$ cat config.mk
export PLATFORM = ihp-sg13g2
export DESIGN_NAME = mem_write_fifo
export DESIGN_NICKNAME = d
export VERILOG_FILES = /design/src/rtl/mem_write_fifo.sv
export SDC_FILE = /design/constraint.sdc
export NUM_CORES = 1
export LEC_CHECK = 0
export BUFFER_PORTS_ARGS = -buffer_cell sg13g2_buf_2
export CAP_MARGIN = 5
export CORE_MARGIN = 25
export CORE_UTILIZATION = 65
export DETAILED_ROUTE_END_ITERATION = 8
export GPL_TIMING_DRIVEN = 0
export PLACE_DENSITY = 0.88
export SYNTH_ARGS = -nofsm -noshare
export SYNTH_HDL_FRONTEND = slang
export SYNTH_SLANG_ARGS = --single-unit
$ cat constraint.sdc
create_clock -name clk -period 2.9 [get_ports clk]
set_clock_uncertainty 0.2 [all_clocks]
set_input_delay 0.29 -clock clk [delete_from_list [all_inputs] [get_ports clk]]
set_output_delay 0.29 -clock clk [all_outputs]
set_load 0.05 [all_outputs]
$ cat src/rtl/mem_write_fifo.sv
// mem_write_fifo: buffers controller write bursts as single pixel writes and drains them
// to an Avalon-MM write master, counting completed beats to flag frame boundaries.
module mem_write_fifo #(
  parameter int DEPTH        = 8,
  parameter int FRAME_PIXELS = 307200
) (
  input  logic                         clk,
  input  logic                         n_rst,
  input  logic [31:0]                  write_address,
  input  logic [31:0]                  write_data,
  input  logic                         write_enable,
  output logic                         wait_request,
  output logic [31:0]                  avm_address,
  output logic [31:0]                  avm_writedata,
  output logic [3:0]                   avm_byteenable,
  output logic                         avm_write,
  input  logic                         avm_waitrequest,
  output logic [$clog2(DEPTH+1)-1:0]   level,
  output logic                         frame_done
);
  localparam int PW = $clog2(DEPTH);
  localparam int LW = $clog2(DEPTH + 1);
  logic [31:0]   addr_mem [DEPTH];
  logic [31:0]   data_mem [DEPTH];
  logic [PW-1:0] rd_ptr;
  logic [PW-1:0] wr_ptr;
  logic [31:0]   beat_cnt;
  logic          armed;
  logic          push;
  logic          pop;
  logic          frame_end;
  assign wait_request   = level == LW'(DEPTH);
  assign push           = write_enable && !wait_request && armed;
  assign avm_write      = level != '0;
  assign pop            = avm_write && !avm_waitrequest;
  assign frame_end      = pop && beat_cnt == 32'(FRAME_PIXELS - 1);
  assign avm_byteenable = 4'hF;
  // Gating on avm_write keeps the bus fields at zero while empty, including after reset.
  assign avm_address    = avm_write ? addr_mem[rd_ptr] : '0;
  assign avm_writedata  = avm_write ? data_mem[rd_ptr] : '0;
  always_ff @(posedge clk or negedge n_rst) begin
    if (!n_rst) begin
      rd_ptr     <= '0;
      wr_ptr     <= '0;
      level      <= '0;
      armed      <= 1'b1;
      beat_cnt   <= '0;
      frame_done <= 1'b0;
    end else begin
      rd_ptr     <= pop ? rd_ptr + PW'(1) : rd_ptr;
      wr_ptr     <= push ? wr_ptr + PW'(1) : wr_ptr;
      level      <= (push && !pop) ? level + LW'(1) : ((pop && !push) ? level - LW'(1) : level);
      armed      <= push ? 1'b0 : (!write_enable ? 1'b1 : armed);
      beat_cnt   <= frame_end ? '0 : (pop ? beat_cnt + 32'd1 : beat_cnt);
      frame_done <= frame_end;
    end
  end
  always_ff @(posedge clk) begin
    if (push) begin
      addr_mem[wr_ptr] <= write_address;
      data_mem[wr_ptr] <= write_data;
    end
  end
endmodule

==> summary.txt, run 1 <==
Critical path
  • Critical path class: reg -> out
  • Data required time of the worst path: 2.41 ns
  • Critical path fanouts, max: 8
  • Critical Path AT: 2.21 ns
  • Worst setup EP type: output port
  • CP Launch Type: register

Drt
  • DR WL/cell: 35.65 µm
  • Routed Wire Length: 93400 µm
  • Post-DRT Antenna Nets: 0
  • DRC errors left: 0
  • DRT Pass-1 Iters: 5
  • Initial DRC Count: 815
  • Vias/cell: 6.185
  • Total number of vias: 16205

Timing
  • Fin crit share: 93.27%
  • Final hold violation count: 0
  • Minimum clock period after layout: 2.705 ns
  • Max-fanout violation count: 1
  • Fin. max-slew vios: 0
  • Setup violators final: 0
  • Slew at the pin with the worst max-slew slack: 0.5859 ns
  • Final TNS setup: 0 ns
  • FMAX: 369.7 MHz
  • RSZ-0062 raised after global routing: false
  • Max-Slew Margin vs Limit: 76.63%

Floorplanning
  • Num tapcells: 0
  • Die area: 103600 µm²
  • Core ar.: 72780 µm²
  • Row count: 71
  • Die Height: 321.9 µm
  • Ports: 143
  • DIE WIDTH: 321.9 µm
  • Starting density of the core: 66.03%

Global routing
  • GRT Overall Usage: 11.87%
  • First-pass GRT wire length: 142200 µm
  • Metal2 usage in global routing: 30.48%
  • Most Crowded Layer GR: Metal2
  • Antenna violations before repair: 0
  • Vias in the first global route: 17801
  • Metal4 GRT Util: 0.4564%
  • Largest net degree at the start of global routing: 17
  • Grt ovf: 0
  • GR Util Metal3: 17.85%

Synth
  • Register bit total from synthesis: 556
  • Synth top area share: 56.67%
  • Synth Warn #: 1
  • Library cells used by synthesis: 39
  • Mean post-synth cell area: 27.37 µm²
  • Post-synthesis cell count: 1756
  • Largest cells by area after synthesis: dfrbpq_1, mux2_1, mux4_1, buf_16, buf_8
  • Top-count cell post-synth: dfrbpq_1
  • Sequential share of the synthesized area: 56.67%
  • Synth cell count leaders: dfrbpq_1, mux2_1, mux4_1
  • Synthesized area: 48060 µm²
  • Cell taking the most area after synthesis: dfrbpq_1
  • Synth Flop Type: dfrbpq_1

CTS
  • Number of H-tree levels: 4
  • CTS tree: built
  • Num CTS Buffers: 87
  • # Post-CTS Setup Buffers: 0
  • Clock Sink Count: 556
  • Clock Tree Buf Depth: 3
  • Root Driver: buf_8
  • Worst skew pair latency: 0.42 ns
  • CTS clk-pin slew, worst paths: 0.02 ns

Finish
  • Number of diodes: 0
  • Nets: 2679
  • Share of cells above drive strength 1: 11.26%
  • Finished Cell Area: 58750 µm²
  • Area Overhead vs Synth: 22.25%

Run status
  • Failing checks: max-fanout violations
  • Status: finished, violations left

Pwr
  • PD cells: 579.4 nW/µm²
  • Leakage: 1434 nW
  • Max VDD drop: 0.01048 V

Placed design
  • Placed instance area: 53270 µm²
  • Port Buffers: 73
  • Final HPWL DP: 66800 µm
  • Placer Congestion: 0.5106

Worst hold path
  • HP Class: reg -> reg

Run
  • MaxCap Viol Count: 0
## report_power, final
group          internal (mW)  switching, mW
clock network           4.83           2.35
registers               15.2           1.28
logic                   5.36           5.02
total                   25.4           8.65
## path summary, 6_finish.rpt
path	endpoint	from	cells after the start	slack, ns
min reg2reg	beat_cnt[31]	beat_cnt[31]	1	0.08
max in group asynchronous	beat_cnt[17]	n_rst	6	1.39
max	avm_writedata[29]	rd_ptr[0]	8	0.20
max reg2reg	data_mem[7][19]	level[0]	12	0.20
min in group asynchronous	wr_ptr[0]	n_rst	2	0.14
min	beat_cnt[31]	beat_cnt[31]	1	0.08
## registers in the layout, summed over array words and instances, names as in the netlist
| name | count |
|---|---|
| beat_cnt | 32 |
| level | 4 |
| addr_mem | 256 |
| frame_done | 1 |
| armed | 1 |
| wr_ptr | 3 |
| rd_ptr | 3 |
| data_mem | 256 |
## stage by stage
stage / power, mW / utilization (%) / hold slack (ns) / setup WS, ns / cells
after detailed placement: 26.71 / 73.19 / 0.06974 / 0.04150 / 2456
after global placement: 26.00 / 72.08 / 0.06514 / 0.8035 / 2344
after CTS: 34.04 / 80.71 / 0.07825 / 0.009995 / 2620
final: 34.04 / 80.72 / 0.07609 / 0.1953 / 2620
after floorplan: 23.76 / - / 0.05460 / 1.219 / 2271
after global routing: 35.26 / 80.72 / 0.08932 / 0.01922 / 2620
## routing by layer
layer,vias to the layer above,routed length [µm]
Metal4,0,3015
Metal5,-,0
Metal2,7758,51330
Metal1,8081,-
Metal3,366,39050
## logic make-up after synthesis
logic type / count (synthesis) / synth area share, %
xor gates and xnor gates: 35 / 1.057
buffers and inverters: 217 / 6.875
muxes: 643 / 29.59
and+or+nand+nor: 225 / 4.258
DFF: 556 / 56.67
other: 1 / 0.01510
AOI/OAI and AO/OA: 79 / 1.532
## critical path, cell delays in order, from the launching register on
cell and delay [ns]:
dfrbpq_1 0.17, buf_2 0.16, buf_2 0.20, buf_2 0.15
buf_1 0.39, mux4_1 0.28, nand2b_1 0.06, a21oi_1 0.17
buf_2 0.21
## timing repair
action                                  4_1_cts  5_1_grt
gates resized for setup                       1        6
gates cloned                                  0        0
hold endpoints to repair                    516        0
endpoints found under the setup margin       15       28
hold buffers                                 66        0
## area by class of cell
cell class	count	area, µm²
buffer	207	3248
clock buffer	97	4378
clock inverter	1	10.89
fill	2325	14030
inverter	10	56.25
multi-input combinational	982	17510
sequential	556	27240
tie	516	3745
timing repair buffer	251	2566
## placed cells by master (no fill, tap or decap), types with 2 or more instances in the layout
cell and count:
dfrbpq_1 556, tiehi 516, mux2_1 515, buf_1 211, mux4_1 128, buf_16 120, buf_2 105, nand2_1 78
a21oi_1 68, nand2b_1 66, dlygate4sd3_1 66, buf_8 46, xnor2_1 27, nand3_1 16, nand4_1 12, and2_1 9
inv_1 9, nor2_1 8, xor2_1 8, buf_4 7, and3_1 5, nor2b_1 5, nor3_1 5, o21ai_1 5
nor3_2 4, nor4_2 3, a22oi_1 3, and4_1 3, nor2_2 2, nor4_1 2, and4_2 2
Note: power is estimated with default switching activity, not from simulation.
==> inputs of run 2 (changes only) <==
--- a/config.mk
+++ b/config.mk
@@ -8,10 +8,9 @@
 export BUFFER_PORTS_ARGS = -buffer_cell sg13g2_buf_2
 export CAP_MARGIN = 5
 export CORE_MARGIN = 25
-export CORE_UTILIZATION = 65
+export CORE_UTILIZATION = 40
 export DETAILED_ROUTE_END_ITERATION = 8
 export GPL_TIMING_DRIVEN = 0
-export PLACE_DENSITY = 0.88
 export SYNTH_ARGS = -nofsm -noshare
 export SYNTH_HDL_FRONTEND = slang
 export SYNTH_SLANG_ARGS = --single-unit
==> run 2 against run 1 <==
Against the previous run: the run still ends with max-fanout violations unresolved; critical path depth grew 4; largest power group unchanged; count of clock-buffer cells in the layout is the same; register-to-register slack lost 0.02 ns.
==> summary.txt, run 2 (same netlist as run 1, synthesis figures left out) <==
Pwr
  • PD cells: 580.0 nW/µm² (+0.10%)
  • Leakage: 4262 nW (+200%)
  • Total power: 33.87 mW (-0.50%)
  • Max VDD drop: 0.006559 V (-37%)

Placed design
  • Final HPWL DP: 70050 µm (+4.9%)
  • Placer Congestion: 0.4831 (-5.4%)
  • Cell total after placement: 2456 (unchanged)
  • Placed instance area: 53270 µm² (unchanged)
  • Port Buffers: 73 (unchanged)
  • Place WS: 0.04103 ns (-0.0004701 ns)

Floorplanning
  • Die Height: 396.6 µm (+23%)
  • Ports: 143 (unchanged)
  • Core ar.: 119000 µm² (+64%)
  • Num tapcells: 0 (unchanged)
  • Starting density of the core: 40.37% (-26 points)
  • DIE WIDTH: 396.6 µm (+23%)
  • Die area: 157300 µm² (+52%)
  • Row count: 91 (+28%)

Worst hold path
  • HP Class: in -> reg
  • Hold_sp: write_address[3]
  • Hold depth: 2 (+1)
  • Hold EP: addr_mem[0][3]

Timing
  • Minimum clock period after layout: 2.720 ns (+0.01556 ns)
  • RSZ-0062 raised after global routing: false
  • Max-Slew Margin vs Limit: 74.05% (-2.6 points)
  • Setup violators final: 0 (unchanged)
  • Worst setup margin: 0.1797 ns (-0.01556 ns)
  • Slew at the pin with the worst max-slew slack: 0.6506 ns (+0.06477 ns)
  • Max-fanout violation count: 1 (unchanged)
  • Fin crit share: 93.80% (+0.54 points)
  • Final TNS setup: 0 ns (unchanged)
  • FMAX: 367.6 MHz (-0.57%)
  • Final hold violation count: 0 (unchanged)
  • Fin. max-slew vios: 0 (unchanged)

Critical path
  • Reg2Reg Depth: 12 (unchanged)
  • Worst setup EP type: register
  • CP bufs+invs: 7 (+2)
  • Slowest CP cell: buf_1
  • Critical Path AT: 2.74 ns (+0.53 ns)
  • Critical path class: reg -> reg
  • Data required time of the worst path: 2.92 ns (+0.51 ns)
  • Delay of the slowest critical-path stage: 0.50 ns (+0.11 ns)
  • Critical path fanouts, max: 8 (unchanged)
  • Delay-heaviest family, CP: buffers and inverters
  • R2r setup slk: 0.18 ns (-0.02 ns)
  • Reg-to-reg critical path endpoint: data_mem[7][15]
  • R2R Path Start: level[0]
  • CP Launch Type: register
  • CP Cell Sequence: buf_8, buf_1, nor2_2, a21oi_2, and2_1, buf_8, nand3_1, buf_8, buf_1, buf_16, buf_1, mux2_1

Finish
  • Finished Cell Area: 58400 µm² (-0.60%)
  • Most frequent cells in the layout: dfrbpq_1, tiehi, mux2_1
  • Number of diodes: 0 (unchanged)
  • Nets: 2656 (-0.86%)
  • Final std cells w/o fill: 2597 (-0.88%)
  • Largest regs: addr_mem (256), data_mem (256), beat_cnt (32)
  • Commonest non-fill, non-tap cell in the layout: dfrbpq_1
  • Share of cells above drive strength 1: 11.40% (+0.14 points)
  • Area Overhead vs Synth: 21.51%

Global routing
  • Antenna violations before repair: 3 (+3)
  • GRT Overall Usage: 7.647% (-4.2 points)
  • Vias in the first global route: 17192 (-3.4%)
  • Grt ovf: 0 (unchanged)
  • Largest net degree at the start of global routing: 17 (unchanged)
  • First-pass GRT wire length: 138200 µm (-2.8%)

Drt
  • DRC errors left: 0 (unchanged)
  • DRT Pass-1 Iters: 4 (-1)
  • Vias/cell: 5.884 (-4.9%)
  • Post-DRT Antenna Nets: 0 (unchanged)
  • Routed Wire Length: 93260 µm (-0.14%)
  • Total number of vias: 15280 (-5.7%)
  • Initial DRC Count: 682 (-16%)
  • DR WL/cell: 35.91 µm (+0.74%)

CTS
  • Clock Sink Count: 556 (unchanged)
  • Worst skew pair latency: 0.33 ns (-0.09 ns)
  • CTS clk-pin slew, worst paths: 0.02 ns (about the same)
  • CTS tree: built
  • Clock Tree Buf Depth: 3 (unchanged)
  • Num CTS Buffers: 87 (unchanged)
  • Number of H-tree levels: 4 (unchanged)
  • Root Driver: buf_16

Run
  • MaxCap Viol Count: 0 (unchanged)

Run status
  • Status: finished, violations left
  • Failing checks: max-fanout violations
==> run 2: changes by cell type in the layout (fill, tap and decap cells not counted), sizes merged <==
cell	previous run	this run
dlygate4sd3	66	43
==> run 2: worst max path at each step <==
| stage | startpoint | to | slack [ns] | cells after the start |
|---|---|---|---|---|
| finish | level[0] | data_mem[7][15] | 0.18 | 12 |
| global route | rd_ptr[1] | avm_address[13] | 0.009 | 8 |
| CTS | level[0] | data_mem[3][20] | 0.01 | 13 |
| detailed placement | level[0] | data_mem[3][29] | 0.04 | 13 |
| global placement | rd_ptr[1] | avm_address[13] | 0.70 | 7 |
| floorplan | level[0] | addr_mem[3][0] | 1.22 | 10 |
==> run 2: metrics by stage <==
stage               hold slack [ns]  util (%)
finish                      0.05691     49.06
global route               0.002245     49.06
CTS                      0.00008260     48.91
detailed placement          0.07334     44.75
global placement            0.06644     44.07
floorplan                   0.05460         -
==> run 2: power breakdown <==
group	switching (mW)	internal (mW)
clock	2.38	4.86
sequential	1.16	15.2
combinational	4.93	5.36
total	8.47	25.4
==> run 2: per-layer routing <==
metal	vias to the layer above	routed length [µm]	global-route usage [%]
Metal5	-	43	0
Metal4	6	776	0.02366
Metal3	131	41190	12.52
Metal2	7106	51250	18.61
Metal1	8037	-	-
==> run 2: timing repair <==
action	CTS	global route
gates resized for setup	2	6
hold buffers	33	10
hold endpoints to repair	166	54
setup endpoints to repair	4	49
setup buffers	0	0
==> run 2: area by class of cell <==
type	count	area, µm²
inverters	10	56.25
flip-flops and latches	556	27240
fillers	6341	60640
tie cells	516	3745
clock buffers	97	4400
repair buffers	228	2192
plain buffers	207	3248
clock inverters	1	10.89
multi-input cells	982	17510
==> inputs of run 3 (changes only) <==
--- a/config.mk
+++ b/config.mk
@@ -5,10 +5,11 @@
 export SDC_FILE = /design/constraint.sdc
 export NUM_CORES = 1
 export LEC_CHECK = 0
+export ABC_AREA = 1
 export BUFFER_PORTS_ARGS = -buffer_cell sg13g2_buf_2
 export CAP_MARGIN = 5
 export CORE_MARGIN = 25
-export CORE_UTILIZATION = 40
+export CORE_UTILIZATION = 25
 export DETAILED_ROUTE_END_ITERATION = 8
 export GPL_TIMING_DRIVEN = 0
 export SYNTH_ARGS = -nofsm -noshare
==> run 3 against run 2 <==
Against the previous run: the run still ends with max-fanout violations unresolved; combinational power increased by 11%; final cell count increased by 45%; flip-flop and latch count unchanged; largest cell class unchanged; critical path depth decreased by 3; count of clock-buffer cells in the layout unchanged; synthesized cell count increased by 60%; synthesized area decreased by 3.1%; sequential power decreased by 2%; maximum frequency decreased by 5.0%.
==> summary.txt, run 3 <==
Timing
  • Final hold violation count: 0 (unchanged)
  • Final TNS setup: 0 ns (unchanged)
  • Fin crit share: 98.69% (+4.9 points)
  • Setup violators final: 0 (unchanged)
  • RSZ-0062 raised after global routing: false
  • Minimum clock period after layout: 2.862 ns (+0.1417 ns)
  • Max-fanout violation count: 1 (unchanged)
  • FMAX: 349.4 MHz (-5.0%)
  • Slew at the pin with the worst max-slew slack: 0.4664 ns (-0.1843 ns)
  • Max-Slew Margin vs Limit: 81.40% (+7.3 points)
  • Fin. max-slew vios: 0 (unchanged)
  • Hold WS: 0.06999 ns (+0.01308 ns)

Worst hold path
  • Hold_sp: write_address[15]
  • Hold depth: 3 (+1)
  • Hold EP: addr_mem[6][15]
  • HP Class: in -> reg

Finish
  • Most frequent cells in the layout: nand2_1, dfrbpq_1, o21ai_1
  • Fillers: 12165 (+92%)
  • Register area: 27240 µm² (unchanged)
  • Nets: 3826 (+44%)
  • Fin util: 31.28% (-18 points)
  • Largest regs: addr_mem (256), data_mem (256), beat_cnt (32)
  • Share of cells above drive strength 1: 10.70% (-0.70 points)
  • Commonest non-fill, non-tap cell in the layout: nand2_1
  • Number of diodes: 0 (unchanged)
  • Multi-input gate area in the final layout: 16940 µm² (-3.2%)
  • Area Overhead vs Synth: 23.67%

Global routing
  • GRT Overall Usage: 7.991% (+0.34 points)
  • Largest net degree at the start of global routing: 17 (unchanged)
  • First-pass GRT wire length: 200700 µm (+45%)
  • Vias in the first global route: 22913 (+33%)
  • Grt ovf: 0 (unchanged)
  • Antenna violations before repair: 0 (-3)

CTS
  • Worst skew pair latency: 0.34 ns (about the same)
  • Clock Tree Buf Depth: 3 (unchanged)
  • CTS clk-pin slew, worst paths: 0.03 ns (about the same)
  • Root Driver: buf_16
  • CTS tree: built
  • Num CTS Buffers: 87 (unchanged)
  • Clock Sink Count: 556 (unchanged)
  • Number of H-tree levels: 4 (unchanged)
  • # Post-CTS Setup Buffers: 0 (unchanged)

Critical path
  • CP Launch Type: register
  • Critical Path AT: 2.37 ns (-0.37 ns)
  • CP Cell Sequence: inv_1, buf_1, buf_1, buf_1, buf_1, nand3_1, nand3_1, and3_1, buf_2
  • Most used cell, CP: buf_1
  • Reg2Reg Depth: 15 (+3)
  • Delay-heaviest family, CP: buffers and inverters
  • Worst setup EP type: output port
  • R2r setup slk: 0.34 ns (+0.16 ns)
  • Data required time of the worst path: 2.41 ns (-0.51 ns)
  • Critical path class: reg -> out
  • CP bufs+invs: 6 (-1)
  • Critical path fanouts, max: 8 (unchanged)
  • Reg-to-reg critical path endpoint: data_mem[7][29]
  • Delay of the slowest critical-path stage: 0.34 ns (-0.16 ns)
  • Slowest CP cell: buf_1
  • R2R Path Start: level[0]

Synth
  • Synth Flop Type: dfrbpq_1
  • Cell taking the most area after synthesis: dfrbpq_1
  • Synth top area share: 58.48% (+1.8 points)
  • Register bit total from synthesis: 556 (unchanged)
  • Mean post-synth cell area: 16.62 µm² (-39%)
  • Library cells used by synthesis: 28 (-28%)
  • Synth cell count leaders: nand2_1, dfrbpq_1, o21ai_1
  • Sequential share of the synthesized area: 58.48% (+1.8 points)
  • Largest cells by area after synthesis: dfrbpq_1, o21ai_1, nand2_1, nand3_1, nand2b_1
  • Synth Warn #: 1 (unchanged)
  • Synthesized area: 46580 µm² (-3.1%)
  • Top-count cell post-synth: nand2_1
  • Post-synthesis cell count: 2803 (+60%)

Drt
  • DR WL/cell: 38.74 µm (+7.9%)
  • Vias/cell: 6.177 (+5.0%)
  • Total number of vias: 23270 (+52%)
  • Initial DRC Count: 1840 (+170%)
  • Routed wl Metal3: 68360 µm (+66%)
  • DRT Pass-1 Iters: 5 (+1)
  • Metal2 Wirelength: 67620 µm (+32%)
  • Routed Wire Length: 145900 µm (+56%)
  • DRC errors left: 0 (unchanged)
  • Routed length on Metal4: 9245 µm (+1100%)
  • Post-DRT Antenna Nets: 0 (unchanged)

Run status
  • Status: finished, violations left
  • Failing checks: max-fanout violations

Pwr
  • Max VDD drop: 0.02227 V (+240%)
  • Total power: 34.70 mW (+2.4%)
  • Leakage: 8198 nW (+92%)
  • PD cells: 602.4 nW/µm² (+3.9%)

Floorplanning
  • Core ar.: 184100 µm² (+55%)
  • Die area: 232000 µm² (+47%)
  • DIE WIDTH: 481.6 µm (+21%)
  • Starting density of the core: 25.30% (-15 points)
  • Row count: 113 (+24%)
  • Ports: 143 (unchanged)
  • Num tapcells: 0 (unchanged)
  • Die Height: 481.6 µm (+21%)

Placed design
  • Port Buffers: 138 (+89%)
  • Placer Congestion: 0.4731 (-2.1%)
  • Final HPWL DP: 115000 µm (+64%)

Run
  • MaxCap Viol Count: 0 (unchanged)
## run 3: changes by cell type in the layout (fill, tap and decap cells not counted), sizes merged, moves of 12 or more
cell,change
dlygate4sd3,-41
mux2,-515
o21ai,+513
nand2,+525
a22oi,+72
mux4,-128
buf,+178
and3,+59
nand2b,+189
inv,+87
nand3,+247
nor2,+20
xnor2,-12
## run 3: per-stage QoR
stage,cells,worst slack [ns],cell area (µm²)
2_1_floorplan,3318,0.9092,50310
3_3_place_gp,3456,0.5997,51570
3_5_place_dp,3667,0.3102,53100
4_1_cts,3767,0.001113,57560
5_1_grt,3767,0.001720,57600
6_report,3767,0.03804,57600
## run 3: cell families after synthesis
| group | synth area share, % |
|---|---|
| flip-flops | 58.48 |
| AND/OR/NAND/NOR | 22.41 |
| buffers and inverters | 5.123 |
| XOR/XNOR | 0.7792 |
| AO/OA/AOI/OAI | 13.19 |
| other | 0.01558 |
## run 3: worst max path at each step
stage                    from                 to  slack, ns  depth (start not counted)
floorplan            level[0]    addr_mem[2][25]       0.91                         14
detailed placement  rd_ptr[0]   avm_writedata[9]       0.31                         11
CTS                 rd_ptr[1]     avm_address[8]      0.001                          9
global placement     level[1]   avm_writedata[6]       0.60                          7
finish              rd_ptr[1]   avm_writedata[9]       0.04                          9
global route         level[0]  avm_writedata[29]      0.002                          9
## run 3: worst register-to-register path: stages (launching register included)
cell	delay, ns
dfrbpq_1	0.19
buf_8	0.08
nor2_2	0.09
nand2_1	0.09
nor2_1	0.11
inv_1	0.05
nand3_1	0.04
buf_2	0.13
nor2_1	0.12
nand2_1	0.07
buf_2	0.16
buf_1	0.41
buf_2	0.24
buf_1	0.26
nand2_1	0.12
o21ai_1	0.05
## run 3: layout make-up
class,count,area share (%)
clock buffer,97,7.639
buffer,221,3.235
timing repair buffer,351,4.983
sequential,556,47.29
clock inverter,1,0.01890
multi-input combinational,1928,29.42
inverter,97,0.9167
tie,516,6.502
## run 3: where the power goes
part           internal, mW  switching [mW]  total (mW)
registers              14.9            1.03        15.9
clock network          4.86            2.49        7.36
logic                  3.62            7.79        11.4
total                  23.4            11.3        34.7
## run 3: what timing repair did
action | CTS | global route
gates resized for setup | 12 | 21
setup endpoints to repair | 30 | 53
hold endpoints to repair | 3 | 0
hold buffers | 2 | 0
## run 3: routing by layer
layer   track usage [%]  part of all wire [%]  vias up
Metal4           0.4075                   6.3       46
Metal5          0.09357                  0.47        -
Metal2            18.19                    46    11017
Metal1                -                     -    11220
Metal3            13.68                    47      987
